[src/rtl/bcd_time_counter.sv]
// rtl/bcd_time_counter.sv - BCD HH:MM:SS time-of-day counter with prescaler, validated load and adjust
// Define ALARM_EN to add the HH:MM alarm ports and logic.
module bcd_time_counter #(
  parameter int TICK_DIV = 100_000_000,
  parameter int HOURS    = 24
) (
  input  logic        clk,
  input  logic        RST,
  input  logic        run,
  input  logic        load,
  input  logic [23:0] set_time,
  input  logic        inc_min,
  input  logic        inc_hour,
`ifdef ALARM_EN
  input  logic        alarm_set,
  input  logic [15:0] alarm_time,
  input  logic        alarm_on,
  input  logic        alarm_ack,
  output logic        alarm_out,
`endif
  output logic [23:0] time_bcd,
  output logic        sec_pulse,
  output logic        day_wrap,
  output logic        load_err
);

  localparam int            DW        = $clog2(TICK_DIV);
  localparam logic [DW-1:0] DIV_LAST  = DW'(TICK_DIV - 1);
  localparam logic [7:0]    HOUR_LAST = {4'((HOURS - 1) / 10), 4'((HOURS - 1) % 10)};

  // Hour pair is legal when both digits are decimal and the value is below HOURS.
  function automatic logic hour_ok(input logic [7:0] h);
    logic [7:0] bin;
    bin = 8'd10 * {4'd0, h[7:4]} + {4'd0, h[3:0]};
    return (h[7:4] <= 4'd9) && (h[3:0] <= 4'd9) && (bin < 8'(HOURS));
  endfunction

  function automatic logic [7:0] sexa_inc(input logic [7:0] v);
    if (v[3:0] != 4'd9)
      return {v[7:4], v[3:0] + 4'd1};
    else if (v[7:4] != 4'd5)
      return {v[7:4] + 4'd1, 4'd0};
    else
      return 8'h00;
  endfunction

  function automatic logic [7:0] hour_inc(input logic [7:0] h);
    if (h == HOUR_LAST)
      return 8'h00;
    else if (h[3:0] == 4'd9)
      return {h[7:4] + 4'd1, 4'd0};
    else
      return {h[7:4], h[3:0] + 4'd1};
  endfunction

  logic [DW-1:0] div_cnt;
  logic [7:0]    hh, mm, ss;
  logic          tick, load_ok, load_take, adj_take, tick_take;
  logic          carry_s, carry_m, wrap;
  logic [23:0]   time_tick, time_adj;

  assign {hh, mm, ss} = time_bcd;

  always_comb begin
    load_ok   = hour_ok(set_time[23:16]) &&
                (set_time[15:12] <= 4'd5) && (set_time[11:8] <= 4'd9) &&
                (set_time[7:4]   <= 4'd5) && (set_time[3:0]  <= 4'd9);
    tick      = run && (div_cnt == DIV_LAST);
    load_take = load && load_ok;
    adj_take  = !load_take && (inc_hour || inc_min);
    // A tick that collides with a load or an adjust is lost, not deferred.
    tick_take = tick && !load_take && !adj_take;

    time_adj  = inc_hour ? {hour_inc(hh), mm, ss} : {hh, sexa_inc(mm), ss};

    carry_s   = (ss == 8'h59);
    carry_m   = carry_s && (mm == 8'h59);
    time_tick = {carry_m ? hour_inc(hh) : hh, carry_s ? sexa_inc(mm) : mm, sexa_inc(ss)};
    wrap      = carry_m && (hh == HOUR_LAST);
  end

  always_ff @(posedge clk or posedge RST) begin
    if (RST) begin
      div_cnt   <= '0;
      time_bcd  <= '0;
      sec_pulse <= 1'b0;
      day_wrap  <= 1'b0;
      load_err  <= 1'b0;
    end else begin
      load_err  <= load && !load_ok;
      sec_pulse <= tick_take;
      day_wrap  <= tick_take && wrap;

      if (load_take)
        div_cnt <= '0;
      else if (run)
        div_cnt <= tick ? '0 : div_cnt + 1'b1;

      if (load_take)
        time_bcd <= set_time;
      else if (adj_take)
        time_bcd <= time_adj;
      else if (tick_take)
        time_bcd <= time_tick;
    end
  end

`ifdef ALARM_EN
  logic [15:0] alarm_q;
  logic        alarm_ok;

  assign alarm_ok = hour_ok(alarm_time[15:8]) &&
                    (alarm_time[7:4] <= 4'd5) && (alarm_time[3:0] <= 4'd9);

  // Only a real one-second advance onto HH:MM:00 can fire the alarm.
  always_ff @(posedge clk or posedge RST) begin
    if (RST) begin
      alarm_q   <= '0;
      alarm_out <= 1'b0;
    end else begin
      if (alarm_set && alarm_ok)
        alarm_q <= alarm_time;
      if (alarm_ack || !alarm_on)
        alarm_out <= 1'b0;
      else if (tick_take && (time_tick[7:0] == 8'h00) && (time_tick[23:8] == alarm_q))
        alarm_out <= 1'b1;
    end
  end
`endif

endmodule
[config.mk]
export PLATFORM = asap7
export DESIGN_NAME = bcd_time_counter
export DESIGN_NICKNAME = d
export VERILOG_FILES = /design/src/rtl/bcd_time_counter.sv
export SDC_FILE = /design/constraint.sdc
export NUM_CORES = 1
export LEC_CHECK = 0
export BUFFER_PORTS_ARGS = -buffer_cell BUFx2_ASAP7_75t_R
export CORE_MARGIN = 1
export CORE_UTILIZATION = 44
export CORNER = TC
export DETAILED_ROUTE_END_ITERATION = 6
export PLACE_DENSITY_LB_ADDON = 0.08
export SLEW_MARGIN = 10
export SYNTH_ARGS = -nofsm -noshare
export SYNTH_HDL_FRONTEND = slang
export SYNTH_SLANG_ARGS = --single-unit
export TNS_END_PERCENT = 1
[constraint.sdc]
# times in ps, capacitances in fF
create_clock -name clk -period 1040 [get_ports clk]
set_clock_uncertainty 15 [all_clocks]
set_input_delay 156 -clock clk [delete_from_list [all_inputs] [get_ports clk]]
set_output_delay 156 -clock clk [all_outputs]
set_load 5 [all_outputs]
## After elaboration in Yosys (flattened, before gate mapping)

Index checks and enable logic that the tools add are counted.

| cells by class | value |
|---|---|
| multipliers | 1 |
| reduce and logical (&&, ||, !) cells | 28 |
| $add $sub $neg | 8 |
| magnitude comparators | 7 |
| multiplexer cells | 15 |
| equal/unequal tests | 13 |

Operators with widths:

| kind | count |
|---|---|
| 24-bit 2-to-1 mux | 4 |
| 27-bit 2-to-1 mux | 3 |
| 8-bit 2-to-1 mux | 8 |
| 27-bit by 1-bit adder with 27-bit output, second input constant | 1 |
| 27-bit == test, second input constant | 1 |
| 4-bit by 1-bit adder with 4-bit output, second input constant | 6 |
| 8-bit by 7-bit == test with 1-bit output, second input constant | 2 |
| 4-bit <= comparator, second input constant | 4 |
| 1-bit logical AND | 15 |
| 3-bit AND reduction | 3 |
| 3-bit nonzero test | 3 |
| 8-bit by 4-bit adder with 8-bit output | 1 |
| 8-bit by 6-bit == test with 1-bit output, second input constant | 1 |
| 4-bit by 3-bit <= comparator with 1-bit output, second input constant | 2 |
| 8-bit by 5-bit less-than comparator with 1-bit output, second input constant | 1 |
| 4-bit by 3-bit != test with 1-bit output, second input constant | 2 |
| 4-bit != test, second input constant | 2 |
| 3-bit by 4-bit multiplier with 7-bit output, first input constant | 1 |
| 3-bit != test, second input constant | 2 |
| 4-bit == test, second input constant | 1 |
| 2-bit != test, second input constant | 2 |
| 2-bit nonzero test | 2 |
| 1-bit logical NOT | 3 |
| 2-bit AND reduction | 1 |
| 1-bit logical OR | 1 |

| storage, ports and cells | value |
|---|---|
| register bits after elaboration | 54 |

## Depth between registers and ports, before layout

Gate-level depths: netlist of run 1.

| depth | value |
|---|---|
| depth after elaboration | 16 |
| gate-level depth with buffers | 7 |

## Least setup slack after synthesis of run 1

Ideal clock, no wire load.

| timing path | value |
|---|---|
| path kind | input port to flip-flop |
| start | input port set_time[23] |
| end | register time_bcd[12] |
| stages | 7 |
| setup slack | 586.4 ps |
| path buffers | 1 |
| arrival | 419.4 ps |
| cell sequence | AO222x2 > OR5x2 > OR3x2 > OA211x2 > BUFx3 > INVx1 > AO22x2 |

| between the ends | value |
|---|---|
| word-level cells in the longest chain between the ends | 15 |
| elaborated cells between the ends (all ways) | 22 |

RTL lines:

| item | line | text |
|---|---|---|
| start: declaration | 11 | `input logic [23:0] set_time,` |
| 3-bit by 4-bit multiplier with 7-bit output | 34 | `bin = 8'd10 * {4'd0, h[7:4]} + {4'd0, h[3:0]};` |
| 8-bit by 4-bit adder with 8-bit output | 34 |  |
| 8-bit by 5-bit less-than comparator with 1-bit output | 35 | `return (h[7:4] <= 4'd9) && (h[3:0] <= 4'd9) && (bin < 8'(HOURS));` |
| 1-bit logical AND * | 35 |  |
| 1-bit logical AND * | 65 | `load_ok = hour_ok(set_time[23:16]) &&` |
| 1-bit logical AND * (2 in series) | 66 | `(set_time[15:12] <= 4'd5) && (set_time[11:8] <= 4'd9) &&` |
| 1-bit logical AND * | 67 | `(set_time[7:4] <= 4'd5) && (set_time[3:0] <= 4'd9);` |
| 1-bit logical AND * | 69 | `load_take = load && load_ok;` |
| 1-bit logical NOT | 70, 72 |  |
| 1-bit logical AND | 70 | `adj_take = !load_take && (inc_hour \|\| inc_min);` |
| 1-bit logical NOT | 72 | `tick_take = tick && !load_take && !adj_take;` |
| 1-bit logical AND | 72 |  |
| 3-bit nonzero test (no line) | -- |  |
| 3-bit AND reduction (no line) | -- |  |
| end signal: assignment | 100 | `time_bcd <= set_time;` |
| end signal: assignment | 102 | `time_bcd <= time_adj;` |
| end signal: assignment | 104 | `time_bcd <= time_tick;` |
| end: declaration | 21 | `output logic [23:0] time_bcd,` |

Mark *: on every way between the ends. The rest lies on a longest branch, timed or not.
A chain may end at the register's enable or synchronous reset.

## Final worst setup path of run 1

| timing path | value |
|---|---|
| start | input port set_time[21] |
| end | register time_bcd[14] |

Same word-level chain as after synthesis.

==> results of run 1 <==
[routing by layer]
metal,track usage (%),part of all wire [%]
M7,0,0
M6,0,0
M5,2.23,3.3
M4,2.57,8.8
M3,15.8,48
M2,20.3,40
[synthesized netlist by cell type (7+ instances only)]
cell / number / area (um^2)
AO22x1_ASAP7_75t_R: 9 / 1.18
XOR2x2_ASAP7_75t_R: 9 / 1.44
OA21x2_ASAP7_75t_R: 14 / 1.43
AND4x1_ASAP7_75t_R: 7 / 0.714
AND2x2_ASAP7_75t_R: 25 / 2.19
NAND2x1_ASAP7_75t_R: 9 / 0.787
OAI21x1_ASAP7_75t_R: 13 / 1.52
XNOR2x2_ASAP7_75t_R: 8 / 1.28
NOR2x1_ASAP7_75t_R: 10 / 0.875
AND3x1_ASAP7_75t_R: 20 / 1.75
OR4x1_ASAP7_75t_R: 12 / 1.22
OR3x1_ASAP7_75t_R: 23 / 2.01
OR5x1_ASAP7_75t_R: 7 / 0.816
OR4x2_ASAP7_75t_R: 8 / 0.933
BUFx2_ASAP7_75t_R: 8 / 0.583
DFFASRHQNx1_ASAP7_75t_R: 54 / 20.5
INVx1_ASAP7_75t_R: 53 / 2.32
AO21x1_ASAP7_75t_R: 27 / 2.36
[worst max-delay path: cells and delay by family]
family          cells  cell delay [ps]
buf+inv             1               22
simple gates        2              141
compound gates      4              209
[worst max path at each step]
stage                             from                  endpoint  slack, ps  depth (start not counted)
after floorplan           set_time[23]  time_bcd[12]$_DFFE_PP0P_        586                          7
after global placement    set_time[21]  time_bcd[14]$_DFFE_PP0P_        489                          7
after detailed placement  set_time[21]  time_bcd[14]$_DFFE_PP0P_        485                          7
after CTS                 set_time[21]  time_bcd[14]$_DFFE_PP0P_        548                          7
after global routing      set_time[21]  time_bcd[14]$_DFFE_PP0P_        538                          7
final                     set_time[21]  time_bcd[14]$_DFFE_PP0P_        549                          7
[stage by stage]
step                cell area [um^2]  hold WS (ps)  cells  total power [W]
floorplan                       53.4          43.3    424         0.000126
global placement                58.8          48.1    547         0.000139
finish                          59.5          46.3    554         0.000168
CTS                             59.5          47.2    554         0.000168
global route                    59.5          48.2    554         0.000174
detailed placement              58.8          48.4    547         0.000139
[power groups by stage]
stage | logic (W) | clock network, W | registers (W)
floorplan | 0.0000515 | 0 | 0.0000749
global placement | 0.0000616 | 0 | 0.0000772
detailed placement | 0.0000621 | 0 | 0.0000773
CTS | 0.0000624 | 0.0000303 | 0.0000758
global route | 0.0000652 | 0.0000320 | 0.0000769
finish | 0.0000624 | 0.0000298 | 0.0000758
[registers in the layout, summed over array words and instances (netlist names)]
name	flops
day_wrap	1
div_cnt	27
time_bcd	24
load_err	1
sec_pulse	1
[cell type report]
class	count	area [um^2]	share of cell area, %
well taps	78	2.27	3.82
inverters	53	2.33	3.92
multi-input cells	252	27.3	45.9
tie cells	54	2.36	3.97
clock buffers	6	0.583	0.981
flip-flops and latches	54	20.5	34.4
repair buffers	56	4.08	6.86
clock inverters	1	0.0875	0.147
[kinds of logic (layout without fill, tap and decap cells)]
| logic type | count (synthesis) | count (layout) |
|---|---|---|
| AND/OR/NAND/NOR | 146 | 146 |
| XOR/XNOR | 18 | 18 |
| buffers and inverters | 64 | 116 |
| other | 1 | 54 |
| AO/OA/AOI/OAI | 88 | 88 |
| flip-flops | 54 | 54 |
==> qor.yml, run 1 <==
run_status:
  status: "finished clean"
clock_network:
  tritoncts: "done"
  cts_resized: 0
  post-cts-setup-buffers: 0
  sink_count_of_the_clock_tree: 54
  clk-insertion-delay-late_ps: 60
  cts_max_path_buffers: 2
  cts-root-buf: "BUFx4_ASAP7_75t_R"
  clk_pin_slew_worst_paths_ps: 29
  cts_max_level: 2
  cts.hold.buffers_added: 0
  cts_inserted_buffers: 5
run:
  maxCapViolations: 0
routing:
  detail_route.wl_per_cell_um: 2.00
  route.vias.total: 3975
  m4RoutedLength_um: 97
  drt-initial-drc-count: 83
  drc: 0
  detail-route-antenna-nets: 0
  detailroute.wirelength.m3_um: 527
  first_pass_iters: 3
  finalWirelength_um: 1110
  route.layer.m2.wl_um: 444
  post_drt_via_cell_ratio: 7.18
sta:
  maxClockFrequency_mhz: 2040
  max-slew-margin-rel_pct: 23.8
  timing.final.ws_setup_ps: 549
  total_neg_setup_slack_ps: 0
  minimum_period_implied_by_the_final_worst_setup_slack_ps: 491
  timing_max_transition_violations_final: 0
  setup_viol: 0
  worstMarginPinSlew_ps: 244
  rsz0062_at_grt: "false"
  finalCritPeriodShare_pct: 47.2
  finalHoldViolCount: 0
finish:
  flow.area_growth_from_synthesis_pct: 16.4
  finish.utilization_pct: 52.6
  finalNetCount: 506
  mostFrequentLayoutCells: "57 x BUFx2_ASAP7_75t_R, 54 x DFFASRHQNx1_ASAP7_75t_R, 54 x TIEHIx1_ASAP7_75t_R"
  layout.cells.most_common: "BUFx2_ASAP7_75t_R"
  drive_above_1_share_pct: 32.1
  antenna-diode-count: 0
  fillerInstances: 639
worst_setup_path:
  critical_path.endpoint_type: "flip-flop"
  critical_path_arrival_ps: 532
  rr_endpoint: "time_bcd[6]$_DFFE_PP0P_"
  path_class: "in -> reg"
  crit_path_cell_trace: "BUFx2 > AO222x2 > OR5x2 > OR3x2 > OA211x2 > AO221x1 > OA211x2"
  crit_path_frequent_cell: "OA211x2_ASAP7_75t_R"
  crit_slowest_cell: "OA211x2_ASAP7_75t_R"
  reg2reg_from: "div_cnt[13]$_DFFE_PP0P_"
  reg2reg_slack_ps: 626
  timing.reg2reg.worst_path_depth: 6
  worst_path_largest_cell_delay_ps: 89
  worst_ep_required_time_ps: 1081
  path_max_fanout: 35
  worst_setup_path_start_kind: "input pin"
floorplanning:
  core_um2: 113
  ioPinCount: 57
  rows: 39
  die_w_um: 12.8
  initial_core_util_pct: 45.1
  floorplan.die_area_um2: 163
  fp.dieH_um: 12.8
global_route:
  gr-total-overflow: 0
  grt_pass1_vias: 3702
  largest_net_degree_at_the_start_of_global_routing: 55
  grt_pass1_wl_um: 1790
  grt.total_usage_pct: 8.31
pwr:
  p_int_w: 0.000103
  sw_power_w: 0.0000646
  p_sw_share_pct: 38.5
  leakage_nw: 40.4
  power_frac_clock_pct: 17.8
  sequential_power_share_pct: 45.1
  power_per_cell_area_nw_per_um2: 2820
  share_comb_of_total_power_pct: 37.1
  ir_drop_uv: 1110
logic_synthesis:
  synthAdderAreaFrac_pct: 0
  compound_cell_area_share_of_the_yosys_netlist_pct: 19.6
  synth-xor-area-share_pct: 5.68
  largest_family_of_logic_cells_by_synthesized_area: "simple AND/OR/NAND/NOR gates"
  synth_area_per_cell_um2: 0.138
  seq_area_frac_synth_pct: 40.1
  synthesis.instances: 371
  synth_seq_cells: 54
  synthArstFlopShare_pct: 100
  synth-main-ff-cell: "DFFASRHQNx1_ASAP7_75t_R"
  ys_warn_count: 1
  synth_cell_types: 39
  synthSimpleGateAreaFrac_pct: 28.1
  netlist_area_pre_place_um2: 51.1
placed_design:
  pre_cts_ws_ps: 485
  hpwl_um: 818
  buffer_ports.inserted: 56
  place.gp.congestion: 0.549
min_path:
  min-delay-path-class: "reg -> reg"
  hold-path-endpoint: "time_bcd[23]$_DFFE_PP0P_"
  hold_path_startpoint: "time_bcd[23]$_DFFE_PP0P_"
  min_delay_path_depth: 1
(Power assumes the default switching activity.)
==> inputs of run 2 (changes only) <==
- ABC_AREA: unset -> 1
- clock period: 1040 -> 510 ps (I/O delays scaled with it)
==> run 2 against run 1 <==
Non-clock buffer count rose by 4. Sequential share of layout area down 6.6 points. Final area increased by 24%. Via count grew 15%. Sequential cell count did not move. Worst setup slack worse by 420 ps. Utilization fell by 1.4 points. Total power rose by 130%. Largest cell class unchanged.
==> qor.yml, run 2 <==
run_status:
  status: "finished clean"
worst_setup_path:
  critical_path.startpoint: "div_cnt[15]$_DFFE_PP0P_"
  worst_setup_path_start_kind: "flip-flop"
  crit_slowest_cell: "DFFASRHQNx1_ASAP7_75t_R"
  worst_path_largest_cell_delay_ps: 84
  reg2reg_from: "div_cnt[15]$_DFFE_PP0P_"
  worst_path_dominant_cell_family: "simple AND/OR/NAND/NOR gates"
  critical_path.endpoint_type: "flip-flop"
  worst_ep_required_time_ps: 539
  worst-path-buf-inv: 2
  path_class: "reg -> reg"
  crit_path_frequent_cell: "NAND2x2_ASAP7_75t_R"
  critical_path_arrival_ps: 415
  path_max_fanout: 10
  reg2reg_slack_ps: 124
  crit_path_cell_trace: "NOR2x1 > NAND2x2 > NOR3x1 > NAND3x2 > NOR2x2 > AOI21x1 > AOI21x1 > BUFx3 > CKINVDCx16 > NAND2x2 > NAND2x2"
clock_network:
  sink_count_of_the_clock_tree: 54
  clk_pin_slew_worst_paths_ps: 31
  tritoncts: "done"
  post-cts-setup-buffers: 0
  cts_max_level: 2
  cts-root-buf: "BUFx4_ASAP7_75t_R"
  cts_max_path_buffers: 2
  clk-insertion-delay-late_ps: 62
  cts.hold.buffers_added: 0
  cts_inserted_buffers: 5
  cts_resized: 0
pwr:
  p_sw_share_pct: 40.6
  p_int_w: 0.000226
  power_frac_clock_pct: 20.3
  ir_drop_uv: 1720
  sequential_power_share_pct: 39.1
  leakage_nw: 54.8
  sw_power_w: 0.000154
  share_comb_of_total_power_pct: 40.7
  power_per_cell_area_nw_per_um2: 5170
finish:
  largest_register_ff_count: 27
  flow.area_growth_from_synthesis_pct: 13.6
  layout.cells.most_common: "INVx1_ASAP7_75t_R"
  drive_above_1_share_pct: 26.3
  antenna-diode-count: 0
  fillerInstances: 802
  register_bank_with_the_most_flops: "div_cnt"
  final_cell_count_no_fill: 708
  layout.cell_area.non_filler_um2: 73.5
  top_regs: "div_cnt: 27 flops, time_bcd: 24 flops"
  mostFrequentLayoutCells: "69 x INVx1_ASAP7_75t_R, 64 x NAND2x1_ASAP7_75t_R, 56 x BUFx2_ASAP7_75t_R"
  finalNetCount: 649
  finish.utilization_pct: 51.1
routing:
  detail_route.wl_per_cell_um: 1.79
  detail-route-antenna-nets: 0
  finalWirelength_um: 1270
  drt-initial-drc-count: 68
  first_pass_iters: 3
  post_drt_via_cell_ratio: 6.43
  route.vias.total: 4553
  drc: 0
logic_synthesis:
  netlist_area_pre_place_um2: 64.7
  post_synth_main_area_contributors: "DFFASRHQNx1_ASAP7_75t_R 32%, NAND2x1_ASAP7_75t_R 8.7%, AND3x1_ASAP7_75t_R 6.5%"
  synth_cell_types: 38
  ys_top_cells_by_count: "70 x INVx1_ASAP7_75t_R, 64 x NAND2x1_ASAP7_75t_R, 54 x DFFASRHQNx1_ASAP7_75t_R, 48 x AND3x1_ASAP7_75t_R, 46 x NOR2x1_ASAP7_75t_R"
  seq_area_frac_synth_pct: 31.7
  compound_cell_area_share_of_the_yosys_netlist_pct: 18.0
  synth_largest_type_area_fraction_pct: 31.7
  synth-xor-area-share_pct: 4.01
  largest_family_of_logic_cells_by_synthesized_area: "simple AND/OR/NAND/NOR gates"
  synth_area_per_cell_um2: 0.126
  ys_warn_count: 1
  synth-main-ff-cell: "DFFASRHQNx1_ASAP7_75t_R"
  synthArstFlopShare_pct: 100
  synth_seq_cells: 54
  synthSimpleGateAreaFrac_pct: 37.8
  synthesis.instances: 512
  synthDominantAreaCellType: "DFFASRHQNx1_ASAP7_75t_R"
  synthAdderAreaFrac_pct: 0
  yosysMostFrequentCell: "INVx1_ASAP7_75t_R"
sta:
  finalCritPeriodShare_pct: 75.7
  finalHoldViolCount: 0
  minimum_period_implied_by_the_final_worst_setup_slack_ps: 386
  max-slew-margin-rel_pct: 24.2
  timing_max_transition_violations_final: 0
  rsz0062_at_grt: "false"
  setup_viol: 0
  total_neg_setup_slack_ps: 0
  worstMarginPinSlew_ps: 242
  maxClockFrequency_mhz: 2590
global_route:
  grt_pass1_wl_um: 2110
  gr-total-overflow: 0
  grt_pass1_vias: 4436
  largest_net_degree_at_the_start_of_global_routing: 55
  grt.total_usage_pct: 8.25
min_path:
  min-delay-path-class: "in -> reg"
  hold_path_startpoint: "set_time[16]"
placed_design:
  place.detailed.instances: 700
  buffer_ports.inserted: 56
  dpl-instance-area_um2: 72.5
  place.gp.congestion: 0.545
  hpwl_um: 1000
floorplanning:
  initial_core_util_pct: 45.0
  fp.dieH_um: 14.1
  floorplan.die_area_um2: 199
  die_w_um: 14.1
  rows: 44
  core_um2: 144
  ioPinCount: 57
run:
  maxCapViolations: 0
==> run 2: layout make-up <==
| class | count | area (um^2) | share of cell area (%) |
|---|---|---|---|
| multi-input combinational | 366 | 38.7 | 52.6 |
| clock inverter | 1 | 0.0729 | 0.0992 |
| inverter | 78 | 3.98 | 5.42 |
| clock buffer | 7 | 0.919 | 1.25 |
| timing repair buffer | 60 | 4.43 | 6.03 |
| tap | 88 | 2.57 | 3.49 |
| tie | 54 | 2.36 | 3.21 |
| sequential | 54 | 20.5 | 27.9 |
==> run 2: worst paths after layout <==
kind / end / cells after the start
worst max-delay path: time_bcd[8]$_DFFE_PP0P_ / 11
min in group asynchronous: time_bcd[12]$_DFFE_PP0P_ / 2
worst min register to register: time_bcd[15]$_DFFE_PP0P_ / 1
worst max register to register: time_bcd[8]$_DFFE_PP0P_ / 11
max in group asynchronous: div_cnt[10]$_DFFE_PP0P_ / 2
worst min-delay path: time_bcd[16]$_DFFE_PP0P_ / 4
==> run 2: worst register-to-register path: stages, from the launching register on <==
cell and delay (ps):
DFFASRHQNx1_ASAP7_75t_R 84, NOR2x1_ASAP7_75t_R 33, NAND2x2_ASAP7_75t_R 24, NOR3x1_ASAP7_75t_R 22, NAND3x2_ASAP7_75t_R 27, NOR2x2_ASAP7_75t_R 22, AOI21x1_ASAP7_75t_R 32, AOI21x1_ASAP7_75t_R 15
BUFx3_ASAP7_75t_R 43, CKINVDCx16_ASAP7_75t_R 27, NAND2x2_ASAP7_75t_R 15, NAND2x2_ASAP7_75t_R 10
==> run 2: metrics by stage <==
stage | hold WS (ps) | power (W) | setup slack [ps]
floorplan | 46.1 | 0.000281 | 152
finish | 29.1 | 0.000380 | 124
CTS | 29.0 | 0.000383 | 127
global placement | 48.7 | 0.000306 | 76.0
detailed placement | 49.6 | 0.000307 | 65.1
global route | 29.5 | 0.000395 | 110
==> run 2: logic make-up after synthesis <==
kind of cell / Yosys count
XOR/XNOR: 16
other: 1
flip-flops: 54
AO/OA/AOI/OAI: 104
AND/OR/NAND/NOR: 246
buffers and inverters: 91
==> run 2: per-layer routing <==
layer  vias to the layer above  GRT usage [%]  routed length [um]
M7                           -              0                   0
M6                           0              0                   0
M5                           0           1.63                  30
M4                          29           2.55                  81
M3                         190           17.6                 653
M2                        2530           18.1                 501
M1                        1804              -                   -
==> run 2: power groups by stage <==
stage / registers, W / clock network [W] / logic, W
floorplan: 0.000147 / 0 / 0.000134
global placement: 0.000152 / 0 / 0.000154
detailed placement: 0.000152 / 0 / 0.000155
CTS: 0.000149 / 0.0000788 / 0.000155
global route: 0.000150 / 0.0000819 / 0.000163
finish: 0.000148 / 0.0000770 / 0.000154
==> inputs of run 3 (changes only) <==
- ABC_AREA: 1 -> 0
- clock period: 510 -> 350 ps (I/O delays scaled with it)
==> run 3 against run 2 <==
The run now ends with negative setup slack unresolved. Worst setup slack got worse by 130 ps. Count of clock-buffer cells in the layout down 1. Largest cell class unchanged. Sequential power is 42% higher. Largest power group unchanged. Total power up 42%. Global-route usage increased by 0.41 points. Sequential share of layout area increased by 3.5 points. Die area shrank 18%. Critical path type unchanged. First-iteration DRC count up 60%. Hold slack worse by 26 ps.
==> qor.yml, run 3 (synthesis results as in run 1) <==
sta:
  finalCritPeriodShare_pct: 102
  rsz0062_at_grt: "true"
  timing.final.ws_setup_ps: -6.69
  fin_hold_ws_ps: 2.90
  total_neg_setup_slack_ps: -40.7
  worstMarginPinSlew_ps: 133
  timing_max_transition_violations_final: 0
  setup_viol: 8
  finalHoldViolCount: 0
  max-slew-margin-rel_pct: 58.4
  minimum_period_implied_by_the_final_worst_setup_slack_ps: 357
  maxClockFrequency_mhz: 2800
run_status:
  status: "finished with violations"
  violations: "negative setup slack"
clock_network:
  cts_max_path_buffers: 2
  clk-insertion-delay-late_ps: 59
  clk_pin_slew_worst_paths_ps: 30
  cts_inserted_buffers: 5
  sink_count_of_the_clock_tree: 54
  tritoncts: "done"
  cts_max_level: 2
  cts-root-buf: "BUFx4_ASAP7_75t_R"
floorplanning:
  core_um2: 113
  initial_core_util_pct: 45.1
  die_w_um: 12.8
  ioPinCount: 57
  floorplan.die_area_um2: 163
  rows: 39
  fp.dieH_um: 12.8
worst_setup_path:
  critical_path.endpoint_type: "flip-flop"
  reg2reg_slack_ps: -7
  worst-path-buf-inv: 0
  path_class: "reg -> reg"
  critical_path_arrival_ps: 383
  critical_path.startpoint: "div_cnt[0]$_DFFE_PP0P_"
  crit_path_cell_trace: "OR4x2 > OR4x2 > OR4x2 > OR5x2 > AO21x1 > NAND3x1"
  reg2reg_from: "div_cnt[0]$_DFFE_PP0P_"
  worst_setup_path_start_kind: "flip-flop"
  crit_slowest_cell: "DFFASRHQNx1_ASAP7_75t_R"
  worst_path_dominant_cell_family: "simple AND/OR/NAND/NOR gates"
  path_max_fanout: 6
  crit_path_frequent_cell: "OR4x2_ASAP7_75t_R"
  worst_ep_required_time_ps: 377
  worst_path_largest_cell_delay_ps: 64
routing:
  detail-route-antenna-nets: 0
  post_drt_via_cell_ratio: 6.92
  detail_route.wl_per_cell_um: 1.85
  drc: 0
  drt-initial-drc-count: 109
  route.vias.total: 4257
  finalWirelength_um: 1140
  first_pass_iters: 3
pwr:
  leakage_nw: 50.4
  power_per_cell_area_nw_per_um2: 8280
  ir_drop_uv: 4670
placed_design:
  buffer_ports.inserted: 56
  pre_cts_ws_ps: -17.7
  hpwl_um: 889
  place.gp.congestion: 0.532
  place.detailed.instances: 605
finish:
  antenna-diode-count: 0
  flow.area_growth_from_synthesis_pct: 27.9
  mostFrequentLayoutCells: "58 x BUFx2_ASAP7_75t_R, 54 x DFFASRHQNx1_ASAP7_75t_R, 54 x TIEHIx1_ASAP7_75t_R"
  final_cell_count_no_fill: 615
  drive_above_1_share_pct: 40.4
  finalNetCount: 568
  top_regs: "div_cnt: 27 flops, time_bcd: 24 flops"
  layout.cells.most_common: "BUFx2_ASAP7_75t_R"
  register_bank_with_the_most_flops: "div_cnt"
  largest_register_ff_count: 27
global_route:
  gr-total-overflow: 0
  grt_pass1_vias: 3890
  largest_net_degree_at_the_start_of_global_routing: 30
  grt_pass1_wl_um: 1860
  grt.total_usage_pct: 8.66
run:
  maxCapViolations: 0
min_path:
  min-delay-path-class: "in -> reg"
  hold_path_startpoint: "set_time[6]"
## run 3: changes by cell type in the layout (fill, tap and decap cells not counted), moves of 9 or more
cell / previous run / this run
AND3x1_ASAP7_75t_R: 48 / 20
AOI21x1_ASAP7_75t_R: 33 / 3
BUFx3_ASAP7_75t_R: 4 / 53
INVx1_ASAP7_75t_R: 69 / 52
NAND2x1_ASAP7_75t_R: 64 / 9
NAND2x2_ASAP7_75t_R: 21 / 0
NAND3x1_ASAP7_75t_R: 14 / 2
NOR2x1_ASAP7_75t_R: 46 / 10
OAI21x1_ASAP7_75t_R: 29 / 13
OR3x1_ASAP7_75t_R: 9 / 22
OR4x2_ASAP7_75t_R: 0 / 9
## run 3: what timing repair did
item / in CTS / in global routing
hold endpoints to repair: 2 / 0
pin swaps: 10 / 5
setup buffers: 1 / 1
resized for setup: 2 / 2
hold buffers: 2 / 0
setup endpoints to repair: 13 / 19
## run 3: final timing paths
path | to | depth (start not counted)
min | time_bcd[6]$_DFFE_PP0P_ | 3
max reg2reg | time_bcd[6]$_DFFE_PP0P_ | 6
max | time_bcd[6]$_DFFE_PP0P_ | 6
min reg2reg | time_bcd[23]$_DFFE_PP0P_ | 1
min in group asynchronous | div_cnt[2]$_DFFE_PP0P_ | 2
max in group asynchronous | time_bcd[23]$_DFFE_PP0P_ | 3
## run 3: per-layer routing
| layer | track usage [%] | wire length, um |
|---|---|---|
| M4 | 1.97 | 104 |
| M3 | 16.9 | 553 |
| M2 | 21.4 | 451 |
| M5 | 2.11 | 30 |
| M6 | 0 | 0 |
| M7 | 0 | 0 |
## run 3: through the flow
stage | cell area, um^2 | total power, W | utilization, %
final | 65.3 | 0.000541 | 57.7
after global routing | 65.3 | 0.000562 | 57.7
after CTS | 65.2 | 0.000542 | 57.6
after detailed placement | 64.2 | 0.000452 | 56.8
after global placement | 64.2 | 0.000450 | 56.8
after floorplan | 53.4 | 0.000376 | -
## run 3: power by group
group	total, W	internal, W	switching [W]
clock network	0.0000903	0.0000358	0.0000545
registers	0.000210	0.000185	0.0000251
logic	0.000241	0.000125	0.000116
total	0.000541	0.000345	0.000196
## run 3: cell type report
type                       count  area, um^2
multi-input combinational    252        27.3
tie                           54        2.36
tap                           78        2.27
clock buffer                   6       0.685
sequential                    54        20.5
inverter                      53        2.33
timing repair buffer         118        9.89
fill                         608        47.8
## run 3: worst register-to-register path, stage by stage (launching register included)
cell and delay [ps]:
DFFASRHQNx1_ASAP7_75t_R 64, OR4x2_ASAP7_75t_R 55, OR4x2_ASAP7_75t_R 47, OR4x2_ASAP7_75t_R 60, OR5x2_ASAP7_75t_R 57, AO21x1_ASAP7_75t_R 25, NAND3x1_ASAP7_75t_R 18
